$ cat src/rtl/ram_arbiter_if.sv
// Bus bundle for ram_arbiter: two requester command ports (A and B), the
// single-port RAM control/data bus and the busy flag.
//   slave  : arbiter side (takes requests and ram_dout, drives gnt/done/rdata/RAM bus/busy)
//   master : environment side (requesters plus RAM model)
interface ram_arbiter_if #(
  parameter int unsigned ADDR_W = 4,
  parameter int unsigned DATA_W = 4
) ();
  logic              a_req;
  logic              a_we;
  logic [ADDR_W-1:0] a_addr;
  logic [DATA_W-1:0] a_wdata;
  logic              a_gnt;
  logic              a_done;
  logic [DATA_W-1:0] a_rdata;

  logic              b_req;
  logic              b_we;
  logic [ADDR_W-1:0] b_addr;
  logic [DATA_W-1:0] b_wdata;
  logic              b_gnt;
  logic              b_done;
  logic [DATA_W-1:0] b_rdata;

  logic              ram_rd_n;
  logic              ram_wr_n;
  logic [ADDR_W-1:0] ram_addr;
  logic [DATA_W-1:0] ram_din;
  logic [DATA_W-1:0] ram_dout;

  logic              busy;

  modport slave (
    input  a_req, a_we, a_addr, a_wdata,
    input  b_req, b_we, b_addr, b_wdata,
    input  ram_dout,
    output a_gnt, a_done, a_rdata,
    output b_gnt, b_done, b_rdata,
    output ram_rd_n, ram_wr_n, ram_addr, ram_din,
    output busy
  );

  modport master (
    output a_req, a_we, a_addr, a_wdata,
    output b_req, b_we, b_addr, b_wdata,
    output ram_dout,
    input  a_gnt, a_done, a_rdata,
    input  b_gnt, b_done, b_rdata,
    input  ram_rd_n, ram_wr_n, ram_addr, ram_din,
    input  busy
  );
endinterface

$ cat src/rtl/ram_arbiter.sv
// Round-robin arbiter giving two requesters (A, B) access to one single-port
// RAM with registered read data.
// Ports:
//   clk   : clock, all state on rising edge
//   rst_n : asynchronous active-low reset
//   bus   : ram_arbiter_if.slave (requester ports, RAM bus, busy)
// Flow: IDLE grant edge latches the winning command -> ACCESS (one enable
// low for one cycle) -> write: IDLE with done; read: CAPTURE -> IDLE with
// rdata/done. All outputs are registered.
module ram_arbiter #(
  parameter int unsigned ADDR_W = 4,
  parameter int unsigned DATA_W = 4
) (
  input logic           clk,
  input logic           rst_n,
  ram_arbiter_if.slave  bus
);

  typedef enum logic [1:0] {StIdle, StAccess, StCapture} state_e;

  state_e            state_q;
  logic              last_b_q;   // 1: B was granted last, so A wins a tie
  logic              owner_b_q;  // requester owning the command in flight
  logic              we_q;
  logic              rd_n_q;
  logic              wr_n_q;
  logic [ADDR_W-1:0] addr_q;
  logic [DATA_W-1:0] din_q;
  logic [DATA_W-1:0] a_rdata_q;
  logic [DATA_W-1:0] b_rdata_q;
  logic              a_gnt_q;
  logic              b_gnt_q;
  logic              a_done_q;
  logic              b_done_q;

  logic              any_req;
  logic              pick_b;
  logic              win_we;
  logic [ADDR_W-1:0] win_addr;
  logic [DATA_W-1:0] win_wdata;

  // B wins when it is the only requester, or on a tie when A went last.
  assign any_req   = bus.a_req | bus.b_req;
  assign pick_b    = bus.b_req & (~bus.a_req | ~last_b_q);
  assign win_we    = pick_b ? bus.b_we    : bus.a_we;
  assign win_addr  = pick_b ? bus.b_addr  : bus.a_addr;
  assign win_wdata = pick_b ? bus.b_wdata : bus.a_wdata;

  always_ff @(posedge clk or negedge rst_n) begin
    if (!rst_n) begin
      state_q   <= StIdle;
      last_b_q  <= 1'b1;
      owner_b_q <= 1'b0;
      we_q      <= 1'b0;
      rd_n_q    <= 1'b1;
      wr_n_q    <= 1'b1;
      addr_q    <= '0;
      din_q     <= '0;
      a_rdata_q <= '0;
      b_rdata_q <= '0;
      a_gnt_q   <= 1'b0;
      b_gnt_q   <= 1'b0;
      a_done_q  <= 1'b0;
      b_done_q  <= 1'b0;
    end else begin
      // Pulses and enables default inactive; each is raised for one cycle only.
      a_gnt_q  <= 1'b0;
      b_gnt_q  <= 1'b0;
      a_done_q <= 1'b0;
      b_done_q <= 1'b0;
      rd_n_q   <= 1'b1;
      wr_n_q   <= 1'b1;
      unique case (state_q)
        StIdle: begin
          if (any_req) begin
            owner_b_q <= pick_b;
            last_b_q  <= pick_b;
            we_q      <= win_we;
            addr_q    <= win_addr;
            din_q     <= win_wdata;
            a_gnt_q   <= ~pick_b;
            b_gnt_q   <= pick_b;
            // Enables go low together with entering ACCESS, and only one of them.
            wr_n_q    <= ~win_we;
            rd_n_q    <= win_we;
            state_q   <= StAccess;
          end
        end
        StAccess: begin
          if (we_q) begin
            a_done_q <= ~owner_b_q;
            b_done_q <= owner_b_q;
            state_q  <= StIdle;
          end else begin
            state_q  <= StCapture;
          end
        end
        StCapture: begin
          if (owner_b_q) begin
            b_rdata_q <= bus.ram_dout;
          end else begin
            a_rdata_q <= bus.ram_dout;
          end
          a_done_q <= ~owner_b_q;
          b_done_q <= owner_b_q;
          state_q  <= StIdle;
        end
        default: state_q <= StIdle;
      endcase
    end
  end

  assign bus.a_gnt    = a_gnt_q;
  assign bus.b_gnt    = b_gnt_q;
  assign bus.a_done   = a_done_q;
  assign bus.b_done   = b_done_q;
  assign bus.a_rdata  = a_rdata_q;
  assign bus.b_rdata  = b_rdata_q;
  assign bus.ram_rd_n = rd_n_q;
  assign bus.ram_wr_n = wr_n_q;
  assign bus.ram_addr = addr_q;
  assign bus.ram_din  = din_q;
  assign bus.busy     = (state_q != StIdle);

endmodule

$ cat src/flat_wrapper.sv
// flat-port wrapper written by rule: the top's interface ports become plain ports
module ram_arbiter_flat 
#(
  parameter int unsigned ADDR_W = 4,
  parameter int unsigned DATA_W = 4
)
  (clk, rst_n, bus_a_req, bus_a_we, bus_a_addr, bus_a_wdata, bus_b_req, bus_b_we, bus_b_addr, bus_b_wdata, bus_ram_dout, bus_a_gnt, bus_a_done, bus_a_rdata, bus_b_gnt, bus_b_done, bus_b_rdata, bus_ram_rd_n, bus_ram_wr_n, bus_ram_addr, bus_ram_din, bus_busy);
  ram_arbiter_if #(.ADDR_W(ADDR_W), .DATA_W(DATA_W)) bus_i ();
  input logic clk;
  input logic rst_n;
  input wire logic [$bits(bus_i.a_req)-1:0] bus_a_req;
  input wire logic [$bits(bus_i.a_we)-1:0] bus_a_we;
  input wire logic [$bits(bus_i.a_addr)-1:0] bus_a_addr;
  input wire logic [$bits(bus_i.a_wdata)-1:0] bus_a_wdata;
  input wire logic [$bits(bus_i.b_req)-1:0] bus_b_req;
  input wire logic [$bits(bus_i.b_we)-1:0] bus_b_we;
  input wire logic [$bits(bus_i.b_addr)-1:0] bus_b_addr;
  input wire logic [$bits(bus_i.b_wdata)-1:0] bus_b_wdata;
  input wire logic [$bits(bus_i.ram_dout)-1:0] bus_ram_dout;
  output wire logic [$bits(bus_i.a_gnt)-1:0] bus_a_gnt;
  output wire logic [$bits(bus_i.a_done)-1:0] bus_a_done;
  output wire logic [$bits(bus_i.a_rdata)-1:0] bus_a_rdata;
  output wire logic [$bits(bus_i.b_gnt)-1:0] bus_b_gnt;
  output wire logic [$bits(bus_i.b_done)-1:0] bus_b_done;
  output wire logic [$bits(bus_i.b_rdata)-1:0] bus_b_rdata;
  output wire logic [$bits(bus_i.ram_rd_n)-1:0] bus_ram_rd_n;
  output wire logic [$bits(bus_i.ram_wr_n)-1:0] bus_ram_wr_n;
  output wire logic [$bits(bus_i.ram_addr)-1:0] bus_ram_addr;
  output wire logic [$bits(bus_i.ram_din)-1:0] bus_ram_din;
  output wire logic [$bits(bus_i.busy)-1:0] bus_busy;
  assign bus_i.a_req = bus_a_req;
  assign bus_i.a_we = bus_a_we;
  assign bus_i.a_addr = bus_a_addr;
  assign bus_i.a_wdata = bus_a_wdata;
  assign bus_i.b_req = bus_b_req;
  assign bus_i.b_we = bus_b_we;
  assign bus_i.b_addr = bus_b_addr;
  assign bus_i.b_wdata = bus_b_wdata;
  assign bus_i.ram_dout = bus_ram_dout;
  assign bus_a_gnt = bus_i.a_gnt;
  assign bus_a_done = bus_i.a_done;
  assign bus_a_rdata = bus_i.a_rdata;
  assign bus_b_gnt = bus_i.b_gnt;
  assign bus_b_done = bus_i.b_done;
  assign bus_b_rdata = bus_i.b_rdata;
  assign bus_ram_rd_n = bus_i.ram_rd_n;
  assign bus_ram_wr_n = bus_i.ram_wr_n;
  assign bus_ram_addr = bus_i.ram_addr;
  assign bus_ram_din = bus_i.ram_din;
  assign bus_busy = bus_i.busy;
  ram_arbiter #(.ADDR_W(ADDR_W), .DATA_W(DATA_W)) u_core (.clk(clk), .rst_n(rst_n), .bus(bus_i));
endmodule
$ cat config.mk
export PLATFORM = ihp-sg13g2
export DESIGN_NAME = ram_arbiter_flat
export DESIGN_NICKNAME = d
export VERILOG_FILES = /design/src/rtl/ram_arbiter_if.sv /design/src/rtl/ram_arbiter.sv /design/src/flat_wrapper.sv
export SDC_FILE = /design/constraint.sdc
export NUM_CORES = 1
export LEC_CHECK = 0
export BUFFER_PORTS_ARGS = -buffer_cell sg13g2_buf_2
export CAP_MARGIN = 40
export CORE_MARGIN = 25
export CORE_UTILIZATION = 25
export DETAILED_ROUTE_END_ITERATION = 12
export SYNTH_ARGS = -nofsm -noshare
export SYNTH_HDL_FRONTEND = slang
export SYNTH_SLANG_ARGS = --single-unit
$ cat constraint.sdc
create_clock -name clk -period 2.29 [get_ports clk]
set_input_delay 0.1145 -clock clk [delete_from_list [all_inputs] [get_ports clk]]
set_output_delay 0.1145 -clock clk [all_outputs]
set_load 0.02 [all_outputs]
# Word-level counts from Yosys, hierarchy flattened
# Index checks and enable logic that the tools add are counted.
[totals]
mem_bits_rw = 0
mem_bits_ro = 0
latchBits = 0
regBits = 27
in_bits = 26
memories = 0
[op_classes]
bitwise = 8
shift = 0
mul = 0
eq_ne = 3
mux = 18
n_reduce_logical = 5
add_sub_neg = 0
order_cmp = 0
div_mod_pow = 0
[op_table]
columns = ["cell", "n"]
rows = [
  ["$mux 1", 11],
  ["$mux 4", 2],
  ["$reduce_and 2->1", 3],
  ["$not 1->1", 5],
  ["$mux 2", 2],
  ["$pmux 1 s2", 2],
  ["$pmux 2 s2", 1],
  ["$eq 2x1->1 const B", 1],
  ["$eq 2x2->1 const B", 1],
  ["$logic_not 2->1", 1],
  ["$ne 2x1->1 const B", 1],
  ["$or 1x1->1", 2],
  ["$reduce_bool 2->1", 1],
  ["$and 1x1->1", 1],
]

# Depth between registers and ports, before layout
# Gate-level depths: netlist of the first run.
[logic_depth]
word_depth = 7
mapped_depth = 6

# Worst setup path after synthesis of the first run
# OpenSTA, ideal clock, no wires.
[synth_path]
path_kind = "register to register"
start = "register u_core.state_q[1]"
end = "register u_core.owner_b_q"
stages_incl_launch_ff = 6
period_less_slack_ns = 0.876
setup_time_ns = 0.119
slack_ns = 1.414
t_arrival_ns = 0.757
path_buffers = 2
path_cell_list = "dfrbpq_1 > or2_1 > or2_1 > buf_4 > buf_8 > a21o_1"
[synth_between]
elab_chain_cells = 2
[synth_rtl]
columns = ["item", "line", "rtl"]
rows = [
  ["start, declared", "ram_arbiter.sv:21", "state_e state_q;"],
  ["start signal, assigned", "ram_arbiter.sv:51", "state_q <= StIdle;"],
  ["start signal, assigned", "ram_arbiter.sv:86", "state_q <= StAccess;"],
  ["start signal, assigned", "ram_arbiter.sv:93", "state_q <= StIdle;"],
  ["$logic_not 2->1", "ram_arbiter.sv:73", "unique case (state_q)"],
  ["$reduce_and 2->1 (no line)", "-", ""],
  ["end signal, assigned", "ram_arbiter.sv:76", "owner_b_q <= pick_b;"],
  ["end, declared", "ram_arbiter.sv:23", "logic owner_b_q;"],
]
# No other way between the ends.
# A chain may end at the register's enable or synchronous reset.

# Worst setup path in the final report of the first run
[layout_path]
start = "register u_core.state_q[0]"
end = "register u_core.we_q"
[layout_between]
elab_chain_cells = 2
[layout_rtl]
columns = ["item", "line", "rtl"]
rows = [
  ["$logic_not 2->1", "ram_arbiter.sv:73", ""],
  ["$reduce_and 2->1 (no line)", "-", ""],
  ["end signal, assigned", "ram_arbiter.sv:78", "we_q <= win_we;"],
  ["end, declared", "ram_arbiter.sv:24", "logic we_q;"],
]
# No other way between the ends.

==> reports/summary.txt, run 1 <==
number of cells on the worst hold path = 3
library cells used by synthesis = 18
Port Buffers = 48
via count of the first global-routing pass = 924
worst setup margin = 1268 ps
hpwl dp = 3727 um
worst slew pin tran = 227.9 ps
hold violation total from the final report = 0
number of nets still failing antenna checks after routing = 0
clock transition at the register clock pins on the worst setup and hold paths after CTS = 50 ps
worst supply voltage drop on vdd = 1.773 mV
post-route clock period utilization = 0.4463
total length of routed wires = 4406 um
Pleak = 0.3379 uW
setup slack, reg-to-reg = 1270 ps
n_diodes = 0
post-layout total power = 1715 uW
die area = 19610 um2
layout overhead on the synthesized area = 25.25%
top cell type by total area after synthesis = sg13g2_dfrbpq_1
weighted congestion at the end of routability-driven global placement = 0.5492
wire length per cell = 28.80 um
post-cts sizing count = 0
part of the Yosys area used for sequential elements = 0.6527
number of warnings reported in the yosys synthesis log = 1
number of tapcells = 0
result of the run = finished, final reports clean
count leader, synth = sg13g2_dfrbpq_1
Syn Inst Count = 95
total track usage = 0.03143
RR Endpoint = u_core.we_q
number of max-slew violations in the final report = 0
TritonCTS clock tree = done
net count of the mapped netlist = 121
multi-input combinational cell area = 600.6 um2
fraction of post-synthesis cell area in the top cell type by area = 0.6527
number of hold buffers added after CTS = 0
Worst EP required = 2370 ps
antenna violations before repair = 0
# nets final = 180
vertical die dimension = 140.0 um
power per cell area = 675.5 nW/um2
mean instance size in the synthesized netlist = 21.33 um2
post-route setup TNS = 0 ps
Synth Flop Type = sg13g2_dfrbpq_1
number of design-rule violations left by the first detailed-router iteration = 27
FF+latch area = 1323 um2
simple logic cell fraction of the synthesized area = 0.1307
count of unresolved DRC violations after routing = 0
share of the synthesized area in compound gates (AO/OA/AOI/OAI) = 0.07599
share of cells above drive strength 1 = 0.3725
initial standard-cell utilization of the core = 0.2611
root cell of the clock tree = sg13g2_buf_4
clock period minus worst slack = 1022 ps
number of buffers inserted by post-CTS setup repair = 0
HP Start = bus_a_wdata[0]
dominant combinational cell family by area after synthesis = simple AND/OR/NAND/NOR gates
max-slew headroom at the worst pin = 0.9091
Post-synth top cells = 27 x sg13g2_dfrbpq_1, 10 x sg13g2_mux2_1, 10 x sg13g2_nand2_1
CTS sink cnt = 27
Worst path slowest cell = sg13g2_dfrbpq_1
first drt pass iteration count = 4
final setup skew = 3.229 ps
Fill cells = 518
class of the tightest hold or removal check = in2reg
average vias per placed instance = 5.255
number of buffers added by the clock tree synthesis step = 5
pre-CTS setup slack = 1266 ps
max frequency = 978.4 MHz
cells along the critical path = or2_1, or2_1, buf_1, inv_2, mux2_1
Core ar. = 7762 um2
# H-tree levels = 2
total of endpoints with negative setup slack in the final report = 0
Post-Syn Area = 2027 um2
CTS Buffer Depth = 2
non-filler instance count after layout = 153
Post-Place Cells = 147
number of top-level design ports = 49
Hold Crit Endpoint = u_core.bus.ram_din[0]
number of storage elements in the synthesis netlist = 27
global-route wire length before repair = 6444 um
multiplexer share of the synthesized area = 0.08954
number of max-fanout violations in the final report = 0
largest net degree at the start of global routing = 9
cell repeated most along the worst path = sg13g2_or2_1
kind of capture point of the worst setup path = register
reported max-cap violation count = 0
die width = 140.0 um
worst setup path category = reg2reg
leading cell types by total area after synthesis = sg13g2_dfrbpq_1 65%, sg13g2_mux2_1 9.0%, sg13g2_nand2_1 3.6%
setup repair after global routing missed its margin = no
Via Count = 804
length in cells of the worst reg-to-reg path = 5
peak fanout along the critical path = 7
GRT overflow = 0
Max stage delay on crit path = 190 ps
number of rows created at floorplan = 23
clock latency at the later pin of the worst-skew pair = 190 ps
category of the worst setup path launch point = register
data arrival time at the worst-slack endpoint = 1110 ps
startpoint of the lowest-slack register-to-register path = u_core.state_q[0]
XOR/XNOR Fraction of Synth Area = 0
## worst max-delay path by stage
stage	startpoint	endpoint	slack (ps)	cells past startpoint
2_1_floorplan	u_core.state_q[1]	u_core.owner_b_q	1410	5
3_3_place_gp	u_core.state_q[1]	u_core.we_q	1300	5
3_5_place_dp	u_core.state_q[1]	u_core.we_q	1270	5
4_1_cts	u_core.state_q[1]	u_core.we_q	1250	5
5_1_grt	u_core.state_q[1]	u_core.bus.ram_addr[3]	1170	6
6_report	u_core.state_q[0]	u_core.we_q	1270	5
## area by class of cell
cell class | count | area share
sequential | 27 | 0.5211
inverter | 9 | 0.02001
clock buffer | 5 | 0.02859
multi-input combinational | 56 | 0.2366
clock inverter | 1 | 0.002144
timing repair buffer | 55 | 0.1916
## cells in the final DEF (no fill, tap or decap)
cell type	n
sg13g2_dfrbpq_1	27
sg13g2_inv_1	9
sg13g2_nor2_2	2
sg13g2_a21oi_1	7
sg13g2_nor2_1	3
sg13g2_a21o_1	2
sg13g2_buf_2	48
sg13g2_inv_2	1
sg13g2_nand3_1	6
sg13g2_nor2b_2	1
sg13g2_nand2_1	10
sg13g2_a22oi_1	6
sg13g2_buf_4	5
sg13g2_or2_1	2
sg13g2_mux2_1	10
sg13g2_nand2b_1	1
sg13g2_nor2b_1	4
sg13g2_buf_1	7
sg13g2_and2_1	2
## metal layers
metal | wire length, um | GRT usage | share of wire
Metal2 | 2083 | 0.06548 | 0.47
Metal5 | 0 | 0 | 0
Metal4 | 0 | 0 | 0
Metal3 | 2322 | 0.06036 | 0.53
## per-stage QoR
stage	hold slack (ps)	cell area, um2	utilization
floorplan	211.5	2027	-
global placement	272.0	2460	0.3170
detailed placement	271.5	2460	0.3170
CTS	81.61	2538	0.3270
global route	73.41	2538	0.3270
finish	83.77	2538	0.3270
## worst max-delay path: cells and delay by family (launching register included)
family                 cells  cell delay (ps)
DFF                        1              190
buffers and inverters      2              260
and+or+nand+nor            2              290
muxes                      1              170
## power breakdown
group | switching, uW | total [uW] | internal (uW)
combinational | 296 | 541 | 244
clock | 95.3 | 178 | 82.0
sequential | 63.6 | 996 | 933
## registers in the layout, indices dropped and copies added (netlist names), 2 cells and up
| name | cells |
|---|---|
| u_core.bus.ram_din | 4 |
| u_core.bus.a_rdata | 4 |
| u_core.bus.ram_addr | 4 |
| u_core.state_q | 2 |
| u_core.bus.b_rdata | 4 |
## cells by family (layout without fill, tap and decap cells)
family / Yosys count / count (layout)
DFF: 27 / 27
AOI/OAI and AO/OA: 15 / 15
muxes: 10 / 10
and+or+nand+nor: 31 / 31
buffers and inverters: 12 / 70
Note: power is estimated with default switching activity, not from simulation.
==> run 2: changes to the inputs <==
--- a/config.mk
+++ b/config.mk
@@ -5,6 +5,7 @@
 export SDC_FILE = /design/constraint.sdc
 export NUM_CORES = 1
 export LEC_CHECK = 0
+export ABC_AREA = 1
 export BUFFER_PORTS_ARGS = -buffer_cell sg13g2_buf_2
 export CAP_MARGIN = 40
 export CORE_MARGIN = 25
==> constraint.sdc (replaced) <==
create_clock -name clk -period 1 [get_ports clk]
set_input_delay 0.05 -clock clk [delete_from_list [all_inputs] [get_ports clk]]
set_output_delay 0.05 -clock clk [all_outputs]
set_load 0.02 [all_outputs]
==> run 2 against run 1 <==
Largest power group unchanged. Largest cell class unchanged. Sequential power up 130%. Hold slack worse by 46 ps. Routed wire length up 14%. Critical endpoint is now u_core.bus.ram_addr[0]. Non-clock buffer count rose by 5. Synthesized area up 8.2%. Core utilization decreased by 0.46 points. Worst setup slack got worse by 1100 ps. Via count is 27% higher. Register-to-register slack lost 1100 ps. Combinational power rose by 140%.
==> reports/summary.txt, run 2 <==
total length of routed wires = 5022 um (was 4406 um)
wire length per cell = 26.16 um (was 28.80 um)
number of max-slew violations in the final report = 0 (unchanged)
power spent charging and discharging nets = 1208 uW (was 455.2 uW)
post-route setup TNS = 0 ps (unchanged)
clock period minus worst slack = 871.6 ps (was 1022 ps)
category of the worst setup path launch point = register (unchanged)
Worst path slowest cell = sg13g2_dfrbpq_1 (unchanged)
GRT overflow = 0 (unchanged)
power per cell area = 1484 nW/um2 (was 675.5 nW/um2)
Via Count = 1021 (was 804)
die area = 20640 um2 (was 19610 um2)
Sequential Power Share = 0.580 (was 0.581)
Post-synth top cells = 28 x sg13g2_nand2_1, 27 x sg13g2_dfrbpq_1, 20 x sg13g2_nand3_1 (was 27 x sg13g2_dfrbpq_1, 10 x sg13g2_mux2_1, 10 x sg13g2_nand2_1)
# H-tree levels = 2 (unchanged)
Core ar. = 8448 um2 (was 7762 um2)
clock transition at the register clock pins on the worst setup and hold paths after CTS = 50 ps (about the same)
dominant combinational cell family by area after synthesis = simple AND/OR/NAND/NOR gates (unchanged)
total of endpoints with negative setup slack in the final report = 0 (unchanged)
vertical die dimension = 143.7 um (was 140.0 um)
class of the tightest hold or removal check = in2reg (unchanged)
peak fanout along the critical path = 8 (was 7)
Pleak = 0.3646 uW (was 0.3379 uW)
number of buffers inserted by post-CTS setup repair = 0 (unchanged)
Min Hold Slack = 37.70 ps (was 83.77 ps)
clock latency at the later pin of the worst-skew pair = 200 ps (was 190 ps)
number of buffer and inverter stages on the critical path = 2 (unchanged)
Post-Syn Area = 2194 um2 (was 2027 um2)
number of buffers added by the clock tree synthesis step = 5 (unchanged)
number of hold buffers added after CTS = 0 (unchanged)
Syn Inst Count = 131 (was 95)
Synth Flop Type = sg13g2_dfrbpq_1 (unchanged)
leading cell types by total area after synthesis = sg13g2_dfrbpq_1 60%, sg13g2_nand2_1 9.3%, sg13g2_nand3_1 8.3% (was sg13g2_dfrbpq_1 65%, sg13g2_mux2_1 9.0%, sg13g2_nand2_1 3.6%)
switching share of power = 0.2987 (was 0.2655)
count leader, synth = sg13g2_nand2_1 (was sg13g2_dfrbpq_1)
CTS Buffer Depth = 2 (unchanged)
part of the Yosys area used for sequential elements = 0.6030 (was 0.6527)
average vias per placed instance = 5.318 (was 5.255)
share of power burned in the clock network = 0.104 (about the same)
cells along the critical path = inv_8, nand2_2, nor2_2, buf_1, nand3_1, nand2_1 (was or2_1, or2_1, buf_1, inv_2, mux2_1)
mean instance size in the synthesized netlist = 16.75 um2 (was 21.33 um2)
Fill cells = 593 (was 518)
result of the run = finished, final reports clean (unchanged)
first drt pass iteration count = 4 (unchanged)
multiplexer share of the synthesized area = 0 (was 0.08954)
global-route wire length before repair = 7617 um (was 6444 um)
post-cts sizing count = 0 (unchanged)
worst slew pin tran = 221.4 ps (was 227.9 ps)
number of max-fanout violations in the final report = 0 (unchanged)
antenna violations before repair = 0 (unchanged)
cell area after placement = 2645 um2 (was 2460 um2)
count of unresolved DRC violations after routing = 0 (unchanged)
max-slew headroom at the worst pin = 0.9117 (was 0.9091)
CTS sink cnt = 27 (unchanged)
TritonCTS clock tree = done (unchanged)
hpwl dp = 4064 um (was 3727 um)
number of design-rule violations left by the first detailed-router iteration = 50 (was 27)
hold violation total from the final report = 0 (unchanged)
kind of capture point of the worst setup path = register (unchanged)
share of the synthesized area in compound gates (AO/OA/AOI/OAI) = 0.04549 (was 0.07599)
reported max-cap violation count = 0 (unchanged)
share of cells above drive strength 1 = 0.3177 (was 0.3725)
kind of cell adding the most delay to the critical path = simple AND/OR/NAND/NOR gates (unchanged)
layout overhead on the synthesized area = 24.15% (was 25.25%)
largest net degree at the start of global routing = 9 (unchanged)
initial standard-cell utilization of the core = 0.2597 (was 0.2611)
n_diodes = 0 (unchanged)
post-layout total power = 4043 uW (was 1715 uW)
number of warnings reported in the yosys synthesis log = 1 (unchanged)
worst supply voltage drop on vdd = 14.87 mV (was 1.773 mV)
library cells used by synthesis = 18 (unchanged)
number of rows created at floorplan = 24 (was 23)
most common cell after layout, fill and taps aside = sg13g2_buf_2 (unchanged)
post-route clock period utilization = 0.8716 (was 0.4463)
Max stage delay on crit path = 260 ps (was 190 ps)
fraction of post-synthesis cell area in the top cell type by area = 0.6030 (was 0.6527)
Internal Power = 2835 uW (was 1259 uW)
net count of the mapped netlist = 157 (was 121)
number of nets still failing antenna checks after routing = 0 (unchanged)
number of tapcells = 0 (unchanged)
Combinational Power Share = 0.316 (was 0.315)
max frequency = 1147 MHz (was 978.4 MHz)
number of top-level design ports = 49 (unchanged)
data arrival time at the worst-slack endpoint = 960 ps (was 1110 ps)
setup repair after global routing missed its margin = no (unchanged)
final setup skew = 3.328 ps (was 3.229 ps)
via count of the first global-routing pass = 1145 (was 924)
Worst EP required = 1080 ps (was 2370 ps)
Port Buffers = 48 (unchanged)
die width = 143.7 um (was 140.0 um)
simple logic cell fraction of the synthesized area = 0.2548 (was 0.1307)
root cell of the clock tree = sg13g2_buf_4 (unchanged)
# nets final = 219 (was 180)
final standard cell area without fillers = 2723 um2 (was 2538 um2)
weighted congestion at the end of routability-driven global placement = 0.5274 (was 0.5492)
number of storage elements in the synthesis netlist = 27 (unchanged)
worst setup path category = reg2reg (unchanged)
highest-count cells in the layout ignoring fill and taps = 48 x sg13g2_buf_2, 28 x sg13g2_nand2_1, 27 x sg13g2_dfrbpq_1, 20 x sg13g2_nand3_1, 19 x sg13g2_inv_1 (was 48 x sg13g2_buf_2, 27 x sg13g2_dfrbpq_1, 10 x sg13g2_mux2_1, 10 x sg13g2_nand2_1, 9 x sg13g2_inv_1)
top cell type by total area after synthesis = sg13g2_dfrbpq_1 (unchanged)
XOR/XNOR Fraction of Synth Area = 0 (unchanged)
total track usage = 0.03504 (was 0.03143)
[run 2: cell count changes in the layout (fill, tap and decap cells not counted), sizes merged, moves of 4 or more]
| cell | before | now |
|---|---|---|
| nand2 | 10 | 31 |
| a21oi | 7 | 1 |
| a22oi | 6 | 0 |
| mux2 | 10 | 0 |
| nor2b | 5 | 0 |
| inv | 10 | 23 |
| nand4 | 0 | 4 |
| buf | 60 | 65 |
| nand3 | 6 | 20 |
| nand2b | 1 | 7 |
| o21ai | 0 | 10 |
[run 2: power groups by stage]
stage	registers [uW]	logic, uW	clock network (uW)
CTS	2350	1320	440
detailed placement	2360	1320	0
finish	2340	1280	422
global route	2390	1440	476
floorplan	2540	587	0
global placement	2350	1290	0
[run 2: layout make-up]
type / instances / area [um2] / area share
sequential: 27 / 1323 / 0.4857
inverter: 22 / 141.5 / 0.05197
clock inverter: 1 / 5.443 / 0.001999
multi-input combinational: 77 / 658.6 / 0.2418
timing repair buffer: 60 / 522.5 / 0.1919
clock buffer: 5 / 72.58 / 0.02665
[run 2: per-layer routing]
| metal | up-vias | GRT usage | wire length (um) |
|---|---|---|---|
| Metal5 | - | 0 | 0 |
| Metal4 | 0 | 0 | 8 |
| Metal3 | 4 | 0.06349 | 2478 |
| Metal2 | 458 | 0.07805 | 2535 |
| Metal1 | 559 | - | - |
[run 2: worst reg2reg max path: stages, from the launching register on]
cell,delay (ps)
sg13g2_dfrbpq_1,260
sg13g2_inv_8,40
sg13g2_nand2_2,50
sg13g2_nor2_2,70
sg13g2_buf_1,170
sg13g2_nand3_1,120
sg13g2_nand2_1,40
[run 2: through the flow]
step	instances	util	worst slack, ps
2_1_floorplan	131	-	189.5
3_3_place_gp	186	0.3131	174.6
3_5_place_dp	186	0.3131	129.0
4_1_cts	192	0.3224	119.3
5_1_grt	192	0.3224	32.60
6_report	192	0.3224	128.4
[run 2: worst paths after layout]
kind                                       startpoint                     end  slack (ps)  cells past startpoint
max in group asynchronous                       rst_n   u_core.bus.a_rdata[2]         630                      2
min in group asynchronous                       rst_n   u_core.bus.ram_din[1]          80                      1
worst min-delay path                    bus_a_addr[3]  u_core.bus.ram_addr[3]          40                      3
worst max register to register      u_core.state_q[1]  u_core.bus.ram_addr[0]         130                      6
worst max-delay path                u_core.state_q[1]  u_core.bus.ram_addr[0]         130                      6
worst min register to register  u_core.bus.a_rdata[3]   u_core.bus.a_rdata[3]         300                      2
[run 2: kinds of logic (layout without fill, tap and decap cells)]
logic type | Yosys count | in the layout
AO/OA/AOI/OAI | 11 | 11
flip-flops | 27 | 27
AND/OR/NAND/NOR | 66 | 66
buffers and inverters | 27 | 88
